--- src/rtl/execute_muldiv_ctrl.sv ---
// HI/LO multiply/divide controller beside the execute ALU: sequences multi-cycle
// MULT/DIV family ops, owns the architectural HI/LO registers and drives busy.
module execute_muldiv_ctrl #(
    parameter int MUL_CYCLES = 3
) (
    input  logic        clk,
    input  logic        reset,
    input  logic        in_valid,
    output logic        in_ready,
    input  logic [3:0]  in_op,
    input  logic [31:0] in_vs,
    input  logic [31:0] in_vt,
    input  logic        flush,
    output logic        busy,
    output logic [31:0] hi,
    output logic [31:0] lo,
    output logic        done,
    output logic [31:0] result,
    output logic [1:0]  fsm_state
);
    // Handshake: an op is taken at a clk edge where in_valid && in_ready && !flush
    // and in_op is a known code; in_ready is high only in IDLE, one op in flight.
    localparam logic [3:0] OP_MULT  = 4'd1;
    localparam logic [3:0] OP_MULTU = 4'd2;
    localparam logic [3:0] OP_DIV   = 4'd3;
    localparam logic [3:0] OP_DIVU  = 4'd4;
    localparam logic [3:0] OP_MTHI  = 4'd5;
    localparam logic [3:0] OP_MTLO  = 4'd6;
    localparam logic [3:0] OP_MADD  = 4'd7;
    localparam logic [3:0] OP_MADDU = 4'd8;
    localparam logic [3:0] OP_MSUB  = 4'd9;
    localparam logic [3:0] OP_MSUBU = 4'd10;
    localparam logic [3:0] OP_MUL   = 4'd11;

    localparam logic [4:0] MUL_LAST = 5'(MUL_CYCLES - 1);
    localparam logic [4:0] DIV_LAST = 5'd31;

    typedef enum logic [1:0] {
        IDLE = 2'd0,
        MUL  = 2'd1,
        DIV  = 2'd2
    } state_t;

    state_t      state, state_next;
    logic [3:0]  op_q;
    logic [31:0] vs_q;
    logic [31:0] vt_q;
    logic [31:0] rem_q;
    logic        q_neg;
    logic        r_neg;
    logic [4:0]  cnt;

    logic        in_is_mul, in_is_div, in_is_mt;
    logic        accept, fin_mul, fin_div;
    logic        mul_signed;
    logic [63:0] mul_a, mul_b, prod, hilo_next;
    logic [32:0] shifted, diff;
    logic        fits;
    logic [31:0] rem_step, quo_step, quo_final, rem_final;

    assign in_is_mul = in_op inside {OP_MULT, OP_MULTU, OP_MADD, OP_MADDU,
                                     OP_MSUB, OP_MSUBU, OP_MUL};
    assign in_is_div = in_op inside {OP_DIV, OP_DIVU};
    assign in_is_mt  = in_op inside {OP_MTHI, OP_MTLO};

    assign in_ready  = (state == IDLE);
    assign busy      = (state != IDLE);
    assign fsm_state = state;

    always_comb begin
        state_next = state;
        accept     = 1'b0;
        fin_mul    = 1'b0;
        fin_div    = 1'b0;
        if (flush) begin
            state_next = IDLE;
        end else begin
            case (state)
                IDLE: begin
                    accept = in_valid && (in_is_mul || in_is_div || in_is_mt);
                    if (accept && in_is_mul)      state_next = MUL;
                    else if (accept && in_is_div) state_next = DIV;
                end
                MUL: if (cnt == 5'd0) begin
                    state_next = IDLE;
                    fin_mul    = 1'b1;
                end
                DIV: if (cnt == 5'd0) begin
                    state_next = IDLE;
                    fin_div    = 1'b1;
                end
                default: state_next = IDLE;
            endcase
        end
    end

    // Operands are sign/zero extended to 64 bits so one unsigned multiply serves both.
    assign mul_signed = op_q inside {OP_MULT, OP_MADD, OP_MSUB, OP_MUL};
    assign mul_a = {{32{mul_signed & vs_q[31]}}, vs_q};
    assign mul_b = {{32{mul_signed & vt_q[31]}}, vt_q};
    assign prod  = mul_a * mul_b;

    always_comb begin
        hilo_next = prod;
        case (op_q)
            OP_MADD, OP_MADDU: hilo_next = {hi, lo} + prod;
            OP_MSUB, OP_MSUBU: hilo_next = {hi, lo} - prod;
            default:           hilo_next = prod;
        endcase
    end

    // Restoring divide step: vs_q shifts the dividend out and quotient bits in.
    assign shifted   = {rem_q, vs_q[31]};
    assign diff      = shifted - {1'b0, vt_q};
    assign fits      = ~diff[32];
    assign rem_step  = fits ? diff[31:0] : shifted[31:0];
    assign quo_step  = {vs_q[30:0], fits};
    assign quo_final = q_neg ? -quo_step : quo_step;
    assign rem_final = r_neg ? -rem_step : rem_step;

    always_ff @(posedge clk) begin
        if (reset) begin
            state  <= IDLE;
            hi     <= 32'd0;
            lo     <= 32'd0;
            done   <= 1'b0;
            result <= 32'd0;
            cnt    <= 5'd0;
            op_q   <= 4'd0;
            vs_q   <= 32'd0;
            vt_q   <= 32'd0;
            rem_q  <= 32'd0;
            q_neg  <= 1'b0;
            r_neg  <= 1'b0;
        end else begin
            state <= state_next;
            done  <= 1'b0;
            if (accept) begin
                op_q  <= in_op;
                vs_q  <= (in_op == OP_DIV && in_vs[31]) ? -in_vs : in_vs;
                vt_q  <= (in_op == OP_DIV && in_vt[31]) ? -in_vt : in_vt;
                rem_q <= 32'd0;
                q_neg <= (in_op == OP_DIV) && (in_vs[31] ^ in_vt[31]);
                r_neg <= (in_op == OP_DIV) && in_vs[31];
                cnt   <= in_is_div ? DIV_LAST : MUL_LAST;
                if (in_op == OP_MTHI) begin
                    hi   <= in_vs;
                    done <= 1'b1;
                end
                if (in_op == OP_MTLO) begin
                    lo   <= in_vs;
                    done <= 1'b1;
                end
            end
            if (state != IDLE && cnt != 5'd0) cnt <= cnt - 5'd1;
            if (state == DIV) begin
                vs_q  <= quo_step;
                rem_q <= rem_step;
            end
            if (fin_mul) begin
                done <= 1'b1;
                if (op_q == OP_MUL) begin
                    result <= prod[31:0];
                end else begin
                    hi <= hilo_next[63:32];
                    lo <= hilo_next[31:0];
                end
            end
            // A zero divisor still runs the full latency but leaves HI/LO untouched.
            if (fin_div) begin
                done <= 1'b1;
                if (vt_q != 32'd0) begin
                    lo <= quo_final;
                    hi <= rem_final;
                end
            end
        end
    end

endmodule

--- config.mk ---
export PLATFORM = ihp-sg13g2
export DESIGN_NAME = execute_muldiv_ctrl
export DESIGN_NICKNAME = d
export VERILOG_FILES = /design/src/rtl/execute_muldiv_ctrl.sv
export SDC_FILE = /design/constraint.sdc
export NUM_CORES = 2
export LEC_CHECK = 0
export BUFFER_PORTS_ARGS = -buffer_cell sg13g2_buf_2
export CAP_MARGIN = 20
export CORE_MARGIN = 25
export CORE_UTILIZATION = 40
export CTS_CLUSTER_SIZE = 8
export DETAILED_ROUTE_END_ITERATION = 6
export GPL_TIMING_DRIVEN = 0
export PLACE_DENSITY = 0.56
export SLEW_MARGIN = 20
export SYNTH_ARGS = -nofsm -noshare
export SYNTH_HDL_FRONTEND = slang
export SYNTH_SLANG_ARGS = --single-unit
--- constraint.sdc ---
create_clock -name clk -period 10.5 [get_ports clk]
set_input_delay 1.575 -clock clk [delete_from_list [all_inputs] [get_ports clk]]
set_output_delay 1.575 -clock clk [all_outputs]
set_load 0.02 [all_outputs]
--- ihp-sg13g2_excerpts/config.mk ---
# Some lines of ihp-sg13g2/config.mk
# The design's config.mk overrides what is set with ?=.
export DONT_USE_CELLS += \
sg13g2_lgcp_1 \
sg13g2_sighold \
sg13g2_slgcp_1 \
sg13g2_dfrbp_2
export IO_PLACER_V ?= Metal2
export IO_PLACER_H ?= Metal3
export CORE_MARGIN ?= 17.5
export PLACE_DENSITY ?= 0.65
export MIN_ROUTING_LAYER    ?= Metal2
export MAX_ROUTING_LAYER    ?= Metal5
--- ihp-sg13g2_excerpts/tech.lef ---
# Some lines of ihp-sg13g2/lef/sg13g2_tech.lef
LAYER Metal1
  TYPE ROUTING ;
  DIRECTION HORIZONTAL ;
  PITCH 0.42 ;
  WIDTH 0.16 ;
END Metal1
LAYER Metal2
  TYPE ROUTING ;
  DIRECTION VERTICAL ;
  PITCH 0.48 ;
  WIDTH 0.20 ;
END Metal2
LAYER Metal3
  TYPE ROUTING ;
  DIRECTION HORIZONTAL ;
  PITCH 0.42 ;
  WIDTH 0.20 ;
END Metal3
LAYER Metal4
  TYPE ROUTING ;
  DIRECTION VERTICAL ;
  PITCH 0.48 ;
  WIDTH 0.20 ;
END Metal4
LAYER Metal5
  TYPE ROUTING ;
  DIRECTION HORIZONTAL ;
  PITCH 0.42 ;
  WIDTH 0.20 ;
END Metal5
# Some lines of ihp-sg13g2/lef/sg13g2_stdcell.lef
SITE CoreSite
  CLASS CORE ;
  SIZE 0.48 BY 3.78 ;
END CoreSite
--- ihp-sg13g2_excerpts/setRC.tcl ---
# Some lines of ihp-sg13g2/setRC.tcl
# Resistance in kohm and capacitance in pF, per um of wire. Final timing uses extracted values instead.
set_layer_rc -layer Metal2 -resistance 2.53519E-03 -capacitance 1.69121E-04
set_layer_rc -layer Metal3 -resistance 1.54329E-03 -capacitance 1.82832E-04
set_layer_rc -layer Metal4 -resistance 6.31424E-04 -capacitance 1.66454E-04
set_layer_rc -layer Metal5 -resistance 6.84051E-04 -capacitance 8.57431E-05
set_wire_rc -signal -resistance 2.07259E-03 -capacitance 1.73072E-04
set_wire_rc -clock -resistance 2.48603E-03 -capacitance 1.44812E-04
--- ihp-sg13g2_excerpts/cells.lib ---
/* An excerpt, not the whole library; the values are those that the flow read. It holds, for a
   selection of cell families, the type with the most total area after synthesis. It also covers
   part of the worst setup path after synthesis. Some of that path's arcs have their delay table,
   with only the index points near the path's slews and loads. Where several tables fit an arc's
   edges, the slowest sets its delay; tables that set no delay on this path are left out. The other
   tables are samples, cut to their first index points. Everything else is left out. */
/* ihp-sg13g2/lib/sg13g2_stdcell_typ_1p20V_25C.lib */
library (sg13g2_stdcell_typ_1p20V_25C) {
  delay_model : table_lookup;
  capacitive_load_unit (1,pf);
  leakage_power_unit : "1pW";
  time_unit : "1ns";
  voltage_unit : "1V";
  input_threshold_pct_fall : 50;
  input_threshold_pct_rise : 50;
  nom_temperature : 25;
  nom_voltage : 1.2;
  output_threshold_pct_fall : 50;
  output_threshold_pct_rise : 50;
  slew_lower_threshold_pct_fall : 20;
  slew_lower_threshold_pct_rise : 20;
  slew_upper_threshold_pct_fall : 80;
  slew_upper_threshold_pct_rise : 80;
  operating_conditions (sg13g2_stdcell_typ_1p20V_25C) {
    process : 1;
    temperature : 25;
    voltage : 1.2;
  }
  power_lut_template (POWER_7x7ds1) {
    variable_1 : input_transition_time;
    variable_2 : total_output_net_capacitance;
  }
  lu_table_template (TIMING_DELAY_7x7ds1) {
    variable_1 : input_net_transition;
    variable_2 : total_output_net_capacitance;
  }
  cell (sg13g2_a221oi_1) {
    area : 14.5152;
    pin (Y) {
      direction : "output";
      function : "!((A1*A2)+(B1*B2)+C1)";
      max_capacitance : 0.3;
      timing () {
        related_pin : "A2";
        timing_sense : negative_unate;
        timing_type : combinational;
        when : "(A1 * B1 * !B2 * !C1)";
        cell_rise (TIMING_DELAY_7x7ds1) {
          index_1 ("0.0186, 0.0966");
          index_2 ("0.001, 0.0234");
          values ( \
            "0.118621, 0.318279", \
            "0.148888, 0.349803" \
          );
        }
      }
    }
    pin (A1) {
      direction : "input";
      capacitance : 0.00296655;
    }
    pin (A2) {
      direction : "input";
      capacitance : 0.00300247;
    }
    pin (B1) {
      direction : "input";
      capacitance : 0.00292453;
    }
    pin (B2) {
      direction : "input";
      capacitance : 0.00302059;
    }
    pin (C1) {
      direction : "input";
      capacitance : 0.0028559;
    }
  }
  cell (sg13g2_nand2_1) {
    area : 7.2576;
    cell_leakage_power : 81.2456;
    pin (Y) {
      direction : "output";
      function : "!(A*B)";
      max_capacitance : 0.3;
      timing () {
        related_pin : "A";
        timing_sense : negative_unate;
        timing_type : combinational;
        cell_fall (TIMING_DELAY_7x7ds1) {
          index_1 ("0.0186, 0.0966");
          index_2 ("0.001, 0.0234, 0.039");
          values ( \
            "0.0301493, 0.124142, 0.187883", \
            "0.0529312, 0.165599, 0.230177" \
          );
        }
      }
      internal_power () {
        related_pin : "B";
        rise_power (POWER_7x7ds1) {
          index_1 ("0.0186, 0.0966");
          index_2 ("0.001, 0.0234, 0.039");
          values ( \
            "0.00191815, 0.00206323, 0.00203896", \
            "0.00176814, 0.00192937, 0.00193448" \
          );
        }
      }
    }
    pin (A) {
      direction : "input";
      capacitance : 0.00288593;
    }
    pin (B) {
      direction : "input";
      capacitance : 0.00297812;
    }
  }
  cell (sg13g2_o21ai_1) {
    area : 9.072;
    cell_leakage_power : 126.64;
    pin (Y) {
      direction : "output";
      function : "!((A1+A2)*B1)";
      max_capacitance : 0.3;
      timing () {
        related_pin : "A2";
        timing_sense : negative_unate;
        timing_type : combinational;
        cell_rise (TIMING_DELAY_7x7ds1) {
          index_1 ("0.0186, 0.0966");
          index_2 ("0.001, 0.0234");
          values ( \
            "0.0584838, 0.216364", \
            "0.0878974, 0.251992" \
          );
        }
      }
    }
    pin (A1) {
      direction : "input";
      capacitance : 0.00337155;
    }
    pin (A2) {
      direction : "input";
      capacitance : 0.0033406;
    }
    pin (B1) {
      direction : "input";
      capacitance : 0.00320963;
    }
  }
  cell (sg13g2_xnor2_1) {
    area : 14.5152;
    cell_leakage_power : 194.767;
    pin (Y) {
      direction : "output";
      function : "!(A^B)";
      max_capacitance : 0.3;
      internal_power () {
        related_pin : "B";
        rise_power (POWER_7x7ds1) {
          index_1 ("0.0186, 0.0966, 0.174");
          index_2 ("0.001, 0.0234");
          values ( \
            "0.00795466, 0.0079216", \
            "0.00761747, 0.00777512", \
            "0.00762305, 0.00778906" \
          );
        }
      }
    }
    pin (A) {
      direction : "input";
      capacitance : 0.00562179;
    }
    pin (B) {
      direction : "input";
      capacitance : 0.00508831;
    }
  }
  cell (sg13g2_xor2_1) {
    area : 14.5152;
    pin (X) {
      direction : "output";
      function : "(A^B)";
      max_capacitance : 0.3;
      timing () {
        related_pin : "A";
        timing_sense : positive_unate;
        timing_type : combinational;
        when : "!B";
        cell_rise (TIMING_DELAY_7x7ds1) {
          index_1 ("0.0186, 0.0966");
          index_2 ("0.001, 0.0234");
          values ( \
            "0.0718354, 0.20564", \
            "0.108702, 0.241829" \
          );
        }
      }
    }
    pin (A) {
      direction : "input";
      capacitance : 0.00574527;
    }
    pin (B) {
      direction : "input";
      capacitance : 0.00513561;
    }
  }
}
# ---- Use of the excerpt's cells after synthesis
# cell_type count total_area_um2
set synth_cell_usage {}
lappend synth_cell_usage {xnor2_1 2054 29814.2}
lappend synth_cell_usage {nand2_1 2104 15270.0}
lappend synth_cell_usage {o21ai_1 1190 10795.7}
lappend synth_cell_usage {xor2_1 604 8767.2}
lappend synth_cell_usage {a221oi_1 138 2003.1}
lappend synth_cell_usage {{types not in the excerpt (39)} 7038 76546.9}
lappend synth_cell_usage {total 13128 143197.0}

# ---- Cell delays on the worst setup path before layout
# OpenSTA, ideal clock, no wires.
dict set report synth_path_start {
  path_kind {register to register}
  launch_clock_arrival_ns 0.0000
}
# cell_type pins edge_in_out input_transition_ns fanout load_cap_pF cell_delay_ns out_arrival_ns
set synth_arcs {}
lappend synth_arcs {dfrbpq_1 {CLK to Q} {rise to rise} 0.0000 1 0.0173 0.1948 0.1948}
lappend synth_arcs {buf_16 {A to X} {rise to rise} 0.0798 10 0.0471 0.0948 0.2896}
lappend synth_arcs {nand2_1 {A to Y} {rise to fall} 0.0283 3 0.0117 0.0789 0.3685}
lappend synth_arcs {xor2_1 {A to X} {fall to fall} 0.0780 2 0.0101 0.1351 0.5036}
lappend synth_arcs {xor2_1 {B to X} {fall to fall} 0.0854 1 0.0026 0.1120 0.6156}
lappend synth_arcs {buf_2 {A to X} {fall to fall} 0.0536 5 0.0174 0.0996 0.7152}
lappend synth_arcs {o21ai_1 {A1 to Y} {fall to rise} 0.0404 1 0.0027 0.0865 0.8017}
lappend synth_arcs {buf_2 {A to X} {rise to rise} 0.0652 3 0.0122 0.0958 0.8975}
lappend synth_arcs {xor2_1 {A to X} {rise to rise} 0.0385 2 0.0103 0.1369 1.0344}
lappend synth_arcs {xor2_1 {B to X} {rise to rise} 0.1135 4 0.0159 0.1977 1.2321}
lappend synth_arcs {mux2_1 {S to X} {rise to fall} 0.1601 3 0.0086 0.2118 1.4438}
lappend synth_arcs {a22oi_1 {B1 to Y} {fall to rise} 0.0513 1 0.0023 0.0776 1.5214}
lappend synth_arcs {{(+54 left out)} - - - - - - -}
lappend synth_arcs {o21ai_1 {A2 to Y} {fall to rise} 0.0342 1 0.0025 0.0752 7.0838}
lappend synth_arcs {and4_2 {B to X} {rise to rise} 0.0643 1 0.0087 0.1907 7.2745}
lappend synth_arcs {buf_8 {A to X} {rise to rise} 0.0532 3 0.0095 0.0760 7.3505}
lappend synth_arcs {o21ai_1 {A2 to Y} {rise to fall} 0.0201 1 0.0060 0.0608 7.4114}
lappend synth_arcs {a21oi_2 {A2 to Y} {fall to rise} 0.0558 3 0.0097 0.0903 7.5017}
lappend synth_arcs {o21ai_1 {A2 to Y} {rise to fall} 0.0686 3 0.0089 0.0903 7.5920}
lappend synth_arcs {a21oi_1 {A1 to Y} {fall to rise} 0.0743 1 0.0035 0.0803 7.6723}
lappend synth_arcs {o21ai_1 {A1 to Y} {rise to fall} 0.0581 2 0.0056 0.0802 7.7525}
lappend synth_arcs {a21o_1 {A1 to X} {fall to fall} 0.0560 1 0.0059 0.1203 7.8727}
lappend synth_arcs {a21oi_2 {A1 to Y} {fall to rise} 0.0362 1 0.0051 0.0606 7.9333}
lappend synth_arcs {xnor2_1 {B to Y} {rise to fall} 0.0526 1 0.0030 0.0617 7.9950}
lappend synth_arcs {a221oi_1 {A2 to Y} {fall to rise} 0.0415 1 0.0014 0.1312 8.1262}
dict set report synth_path_end {
  arrival_ns 8.1262
  t_required_ns 10.3618
  slack_ns 2.2356
}

==> key figures <==
Run status
  – Outcome: finished, violations left
  – Failing checks: fanout limit, setup timing

Detailed routing
  – Wire per inst: 33.0 um
  – Pre-Repair DR Iteration Count: 5
  – # DRC: 0
  – Total Wirelength: 480 mm
  – Vias per cell: 6.40
  – Detail Route Antenna Nets: 0
  – DR vias: 93200
  – 1st-iter DRT viols: 7860

Die
  – Die width: 648 um
  – Tap cells: 0
  – Initial core utilization: 40.4%
  – Rows: 157
  – CORE AREA: 355000 um2
  – Die Y: 648 um
  – Die area: 420000 um2
  – I/O pin count: 173

Layout
  – P&R area growth vs syn: 10.4%
  – Layout cell share with drive strength beyond 1: 8.32%
  – Final core occ: 44.6%
  – Most frequent cells in the layout: nand2_1 (2071), xnor2_1 (2054), buf_1 (1846)
  – Fillers: 23300
  – Net count reported at finish: 14600
  – Commonest non-fill, non-tap cell in the layout: nand2_1

Worst setup path
  – Reg2reg setup slack: -0.10 ns
  – Most used cell, CP: buf_1
  – Critical Path Stages: 88
  – Arrival time at the worst endpoint: 10.71 ns
  – Critical Path RT: 10.61 ns
  – Reg-to-reg endpoint: hi[30]
  – Buf/Inv on CP: 36
  – Crit-path max FO: 8
  – Crit Path Class: flop to flop
  – Top delay family on crit path: buffers and inverters
  – CP Launch Type: flop
  – CP max-delay cell: xnor2_1
  – Endpoint class of the critical path: flop
  – Cells on worst reg2reg path: 88
  – Largest stage delay, worst path: 0.31 ns
  – Critical R2R Launch: vs_q[10]

Synthesis
  – YS warnings: 1
  – Top_reg_cell synth: dfrbpq_1
  – FF+latch count, synth: 206
  – Syn Std Cell Area: 143000 um2
  – Seq/Total Area, Yosys: 7.05%
  – Yosys cell types: 44
  – Synth Area per Inst: 10.9 um2
  – Cells after Synth: 13100

Global routing
  – Gr ovfl total: 0
  – Global-route wire length before repair: 673 mm
  – GR Layer Usage Metal4: 3.34%
  – GRT Max-Usage Layer: Metal2
  – GR Metal2 Demand/Resource: 31.8%
  – Total GRT Usage: 14.0%
  – Number of global-route vias before repair: 84800
  – Largest net degree at the start of global routing: 9
  – Initial antenna violation count: 14
  – Metal3 Resource Use GR: 21.7%

STA
  – Post-layout min period: 10.60 ns
  – Slew Limit Headroom: 72.3%
  – Max Freq: 94.3 MHz
  – Max-fanout violation count: 2
  – Max Slew Vio Count: 0
  – Final Hold Viols: 0
  – Max Clock Skew: 0.0186 ns
  – Worst slew pin tran: 0.695 ns
  – Final setup violation count: 2
  – Setup ws final: -0.105 ns
  – Fin crit share: 101%
  – RSZ-0062 raised after global routing: yes
  – Hold slack: 0.298 ns

Power
  – Pwr Density: 25.5 nW/um2
  – Part of the power in the clock network: 18.7%
  – Flop pwr share: 27.2%
  – VDD IR max: 0.00233 V
  – Switch Pwr: 1580 uW
  – Logic gate share of total power: 54.1%
  – Leak: 13.0 uW
  – Internal power: 2450 uW
  – Switch share: 39.1%

CTS
  – Htree depth: 2
  – CTS Hold Bufs: 0
  – Num Clock Sinks: 206
  – Clock Path Buffers: 3
  – Skew-Pair Late Insertion Delay: 0.28 ns
  – CTS tree: done
  – CTS root buffer: buf_16
  – Total CTS buffers: 31
  – Clock transition at path regs: 0.03 ns

Place
  – RePlAce Congestion: 0.540
  – Dpl hpwl: 416 mm
  – IO buf count: 133
  – Post-Place Setup Slack: -4.14 ns

Hold path
  – Hold Path Origin: result[5]
  – HP Class: flop to flop
  – Hold depth: 2
  – Worst hold endpoint: result[5]

Job
  – Max-Cap Viols: 0
==> cell type report <==
cell class | count | area (um2) | share of cell area, %
timing repair buffer | 1199 | 11300 | 7.12
antenna | 9 | 49.0 | 0.0310
buffer | 1603 | 18400 | 11.6
multi-input combinational | 11000 | 113000 | 71.7
clock inverter | 1 | 7.26 | 0.00459
tie | 206 | 1500 | 0.946
sequential | 206 | 10100 | 6.39
inverter | 341 | 1920 | 1.22
clock buffer | 33 | 1500 | 0.947
==> metal layers <==
layer   routed length, um  vias to the layer above
Metal1                  -                    45300
Metal2             217000                    42900
Metal3             203000                     4736
Metal4              56400                      203
Metal5               3510                        -
==> kinds of logic (layout without fill, tap and decap cells) <==
group | after synthesis | count (layout) | share of synthesized area (%)
muxes | 96 | 96 | 1.22
and+or+nand+nor | 5375 | 5375 | 31.1
other | 1 | 215 | 0.00507
DFF | 206 | 206 | 7.05
buffers and inverters | 1958 | 3177 | 14.1
xor gates and xnor gates | 2658 | 2658 | 26.9
AOI/OAI and AO/OA | 2834 | 2834 | 19.6
==> worst register-to-register path: cells and delay by family (launching register included) <==
| kind | cells | stage delay [ns] |
|---|---|---|
| buffers and inverters | 36 | 3.75 |
| and+or+nand+nor | 15 | 1.68 |
| AOI/OAI and AO/OA | 23 | 2.77 |
| muxes | 2 | 0.29 |
| DFF | 1 | 0.22 |
| xor gates and xnor gates | 12 | 1.76 |
==> power by group through the flow <==
stage / clock network [uW] / logic (uW) / registers (uW)
6_report: 754 / 2180 / 1100
5_1_grt: 769 / 2350 / 1100
4_1_cts: 736 / 2120 / 1100
3_5_place_dp: 0 / 2010 / 1110
3_3_place_gp: 0 / 1900 / 1110
2_1_floorplan: 0 / 1420 / 1100
==> registers in the layout, indices dropped and copies added, names as in the netlist <==
register and count:
q_neg 1, rem_q 32, vs_q 32, done 1, fsm_state 2, result 32, lo 32, cnt 5
hi 32, r_neg 1, op_q 4, vt_q 32
==> worst max-delay path by stage <==
stage | slack, ns | start | to
3_3_place_gp | -0.88 | vs_q[2] | hi[30]
5_1_grt | -0.96 | vt_q[1] | hi[30]
3_5_place_dp | -4.14 | vs_q[1] | hi[30]
4_1_cts | -0.25 | vs_q[2] | hi[30]
6_report | -0.10 | vs_q[10] | hi[30]
2_1_floorplan | 2.24 | vt_q[2] | hi[30]
==> repair_timing <==
| action | 4_1_cts | 5_1_grt |
|---|---|---|
| pin swaps | 188 | 198 |
| setup buffers | 327 | 159 |
| setup endpoints to repair | 30 | 15 |
| gates resized for setup | 385 | 154 |
==> synthesized netlist by cell type, drive strengths merged, types with 18 or more instances <==
cell type | instances | area [um2]
a21o | 275 | 3490
inv | 341 | 1910
nand3b | 39 | 495
buf | 1617 | 18300
nand2 | 2126 | 15500
a22oi | 263 | 2850
and3 | 83 | 1050
nor2 | 1114 | 8110
xnor2 | 2054 | 29800
nor4 | 51 | 599
nand2b | 260 | 2400
o21ai | 1190 | 10800
nor3 | 249 | 2310
nor2b | 187 | 1700
a21oi | 968 | 8870
nand3 | 250 | 2270
or4 | 18 | 261
mux2 | 96 | 1740
and4 | 36 | 524
or3 | 65 | 835
or2 | 313 | 2850
a221oi | 138 | 2000
xor2 | 604 | 8770
dfrbpq | 206 | 10100
nand4 | 196 | 2130
and2 | 388 | 3520
==> metrics by stage <==
stage / total power, uW / TNS, ns / std cells / instance area, um2
2_1_floorplan: 2530 / 0 / 13300 / 145000
3_3_place_gp: 3010 / -3.80 / 13500 / 146000
3_5_place_dp: 3120 / -69.96 / 14100 / 150000
4_1_cts: 3950 / -0.476 / 14400 / 156000
5_1_grt: 4220 / -5.02 / 14600 / 158000
6_report: 4040 / -0.181 / 14600 / 158000
Power figures use the tool's default switching activity.
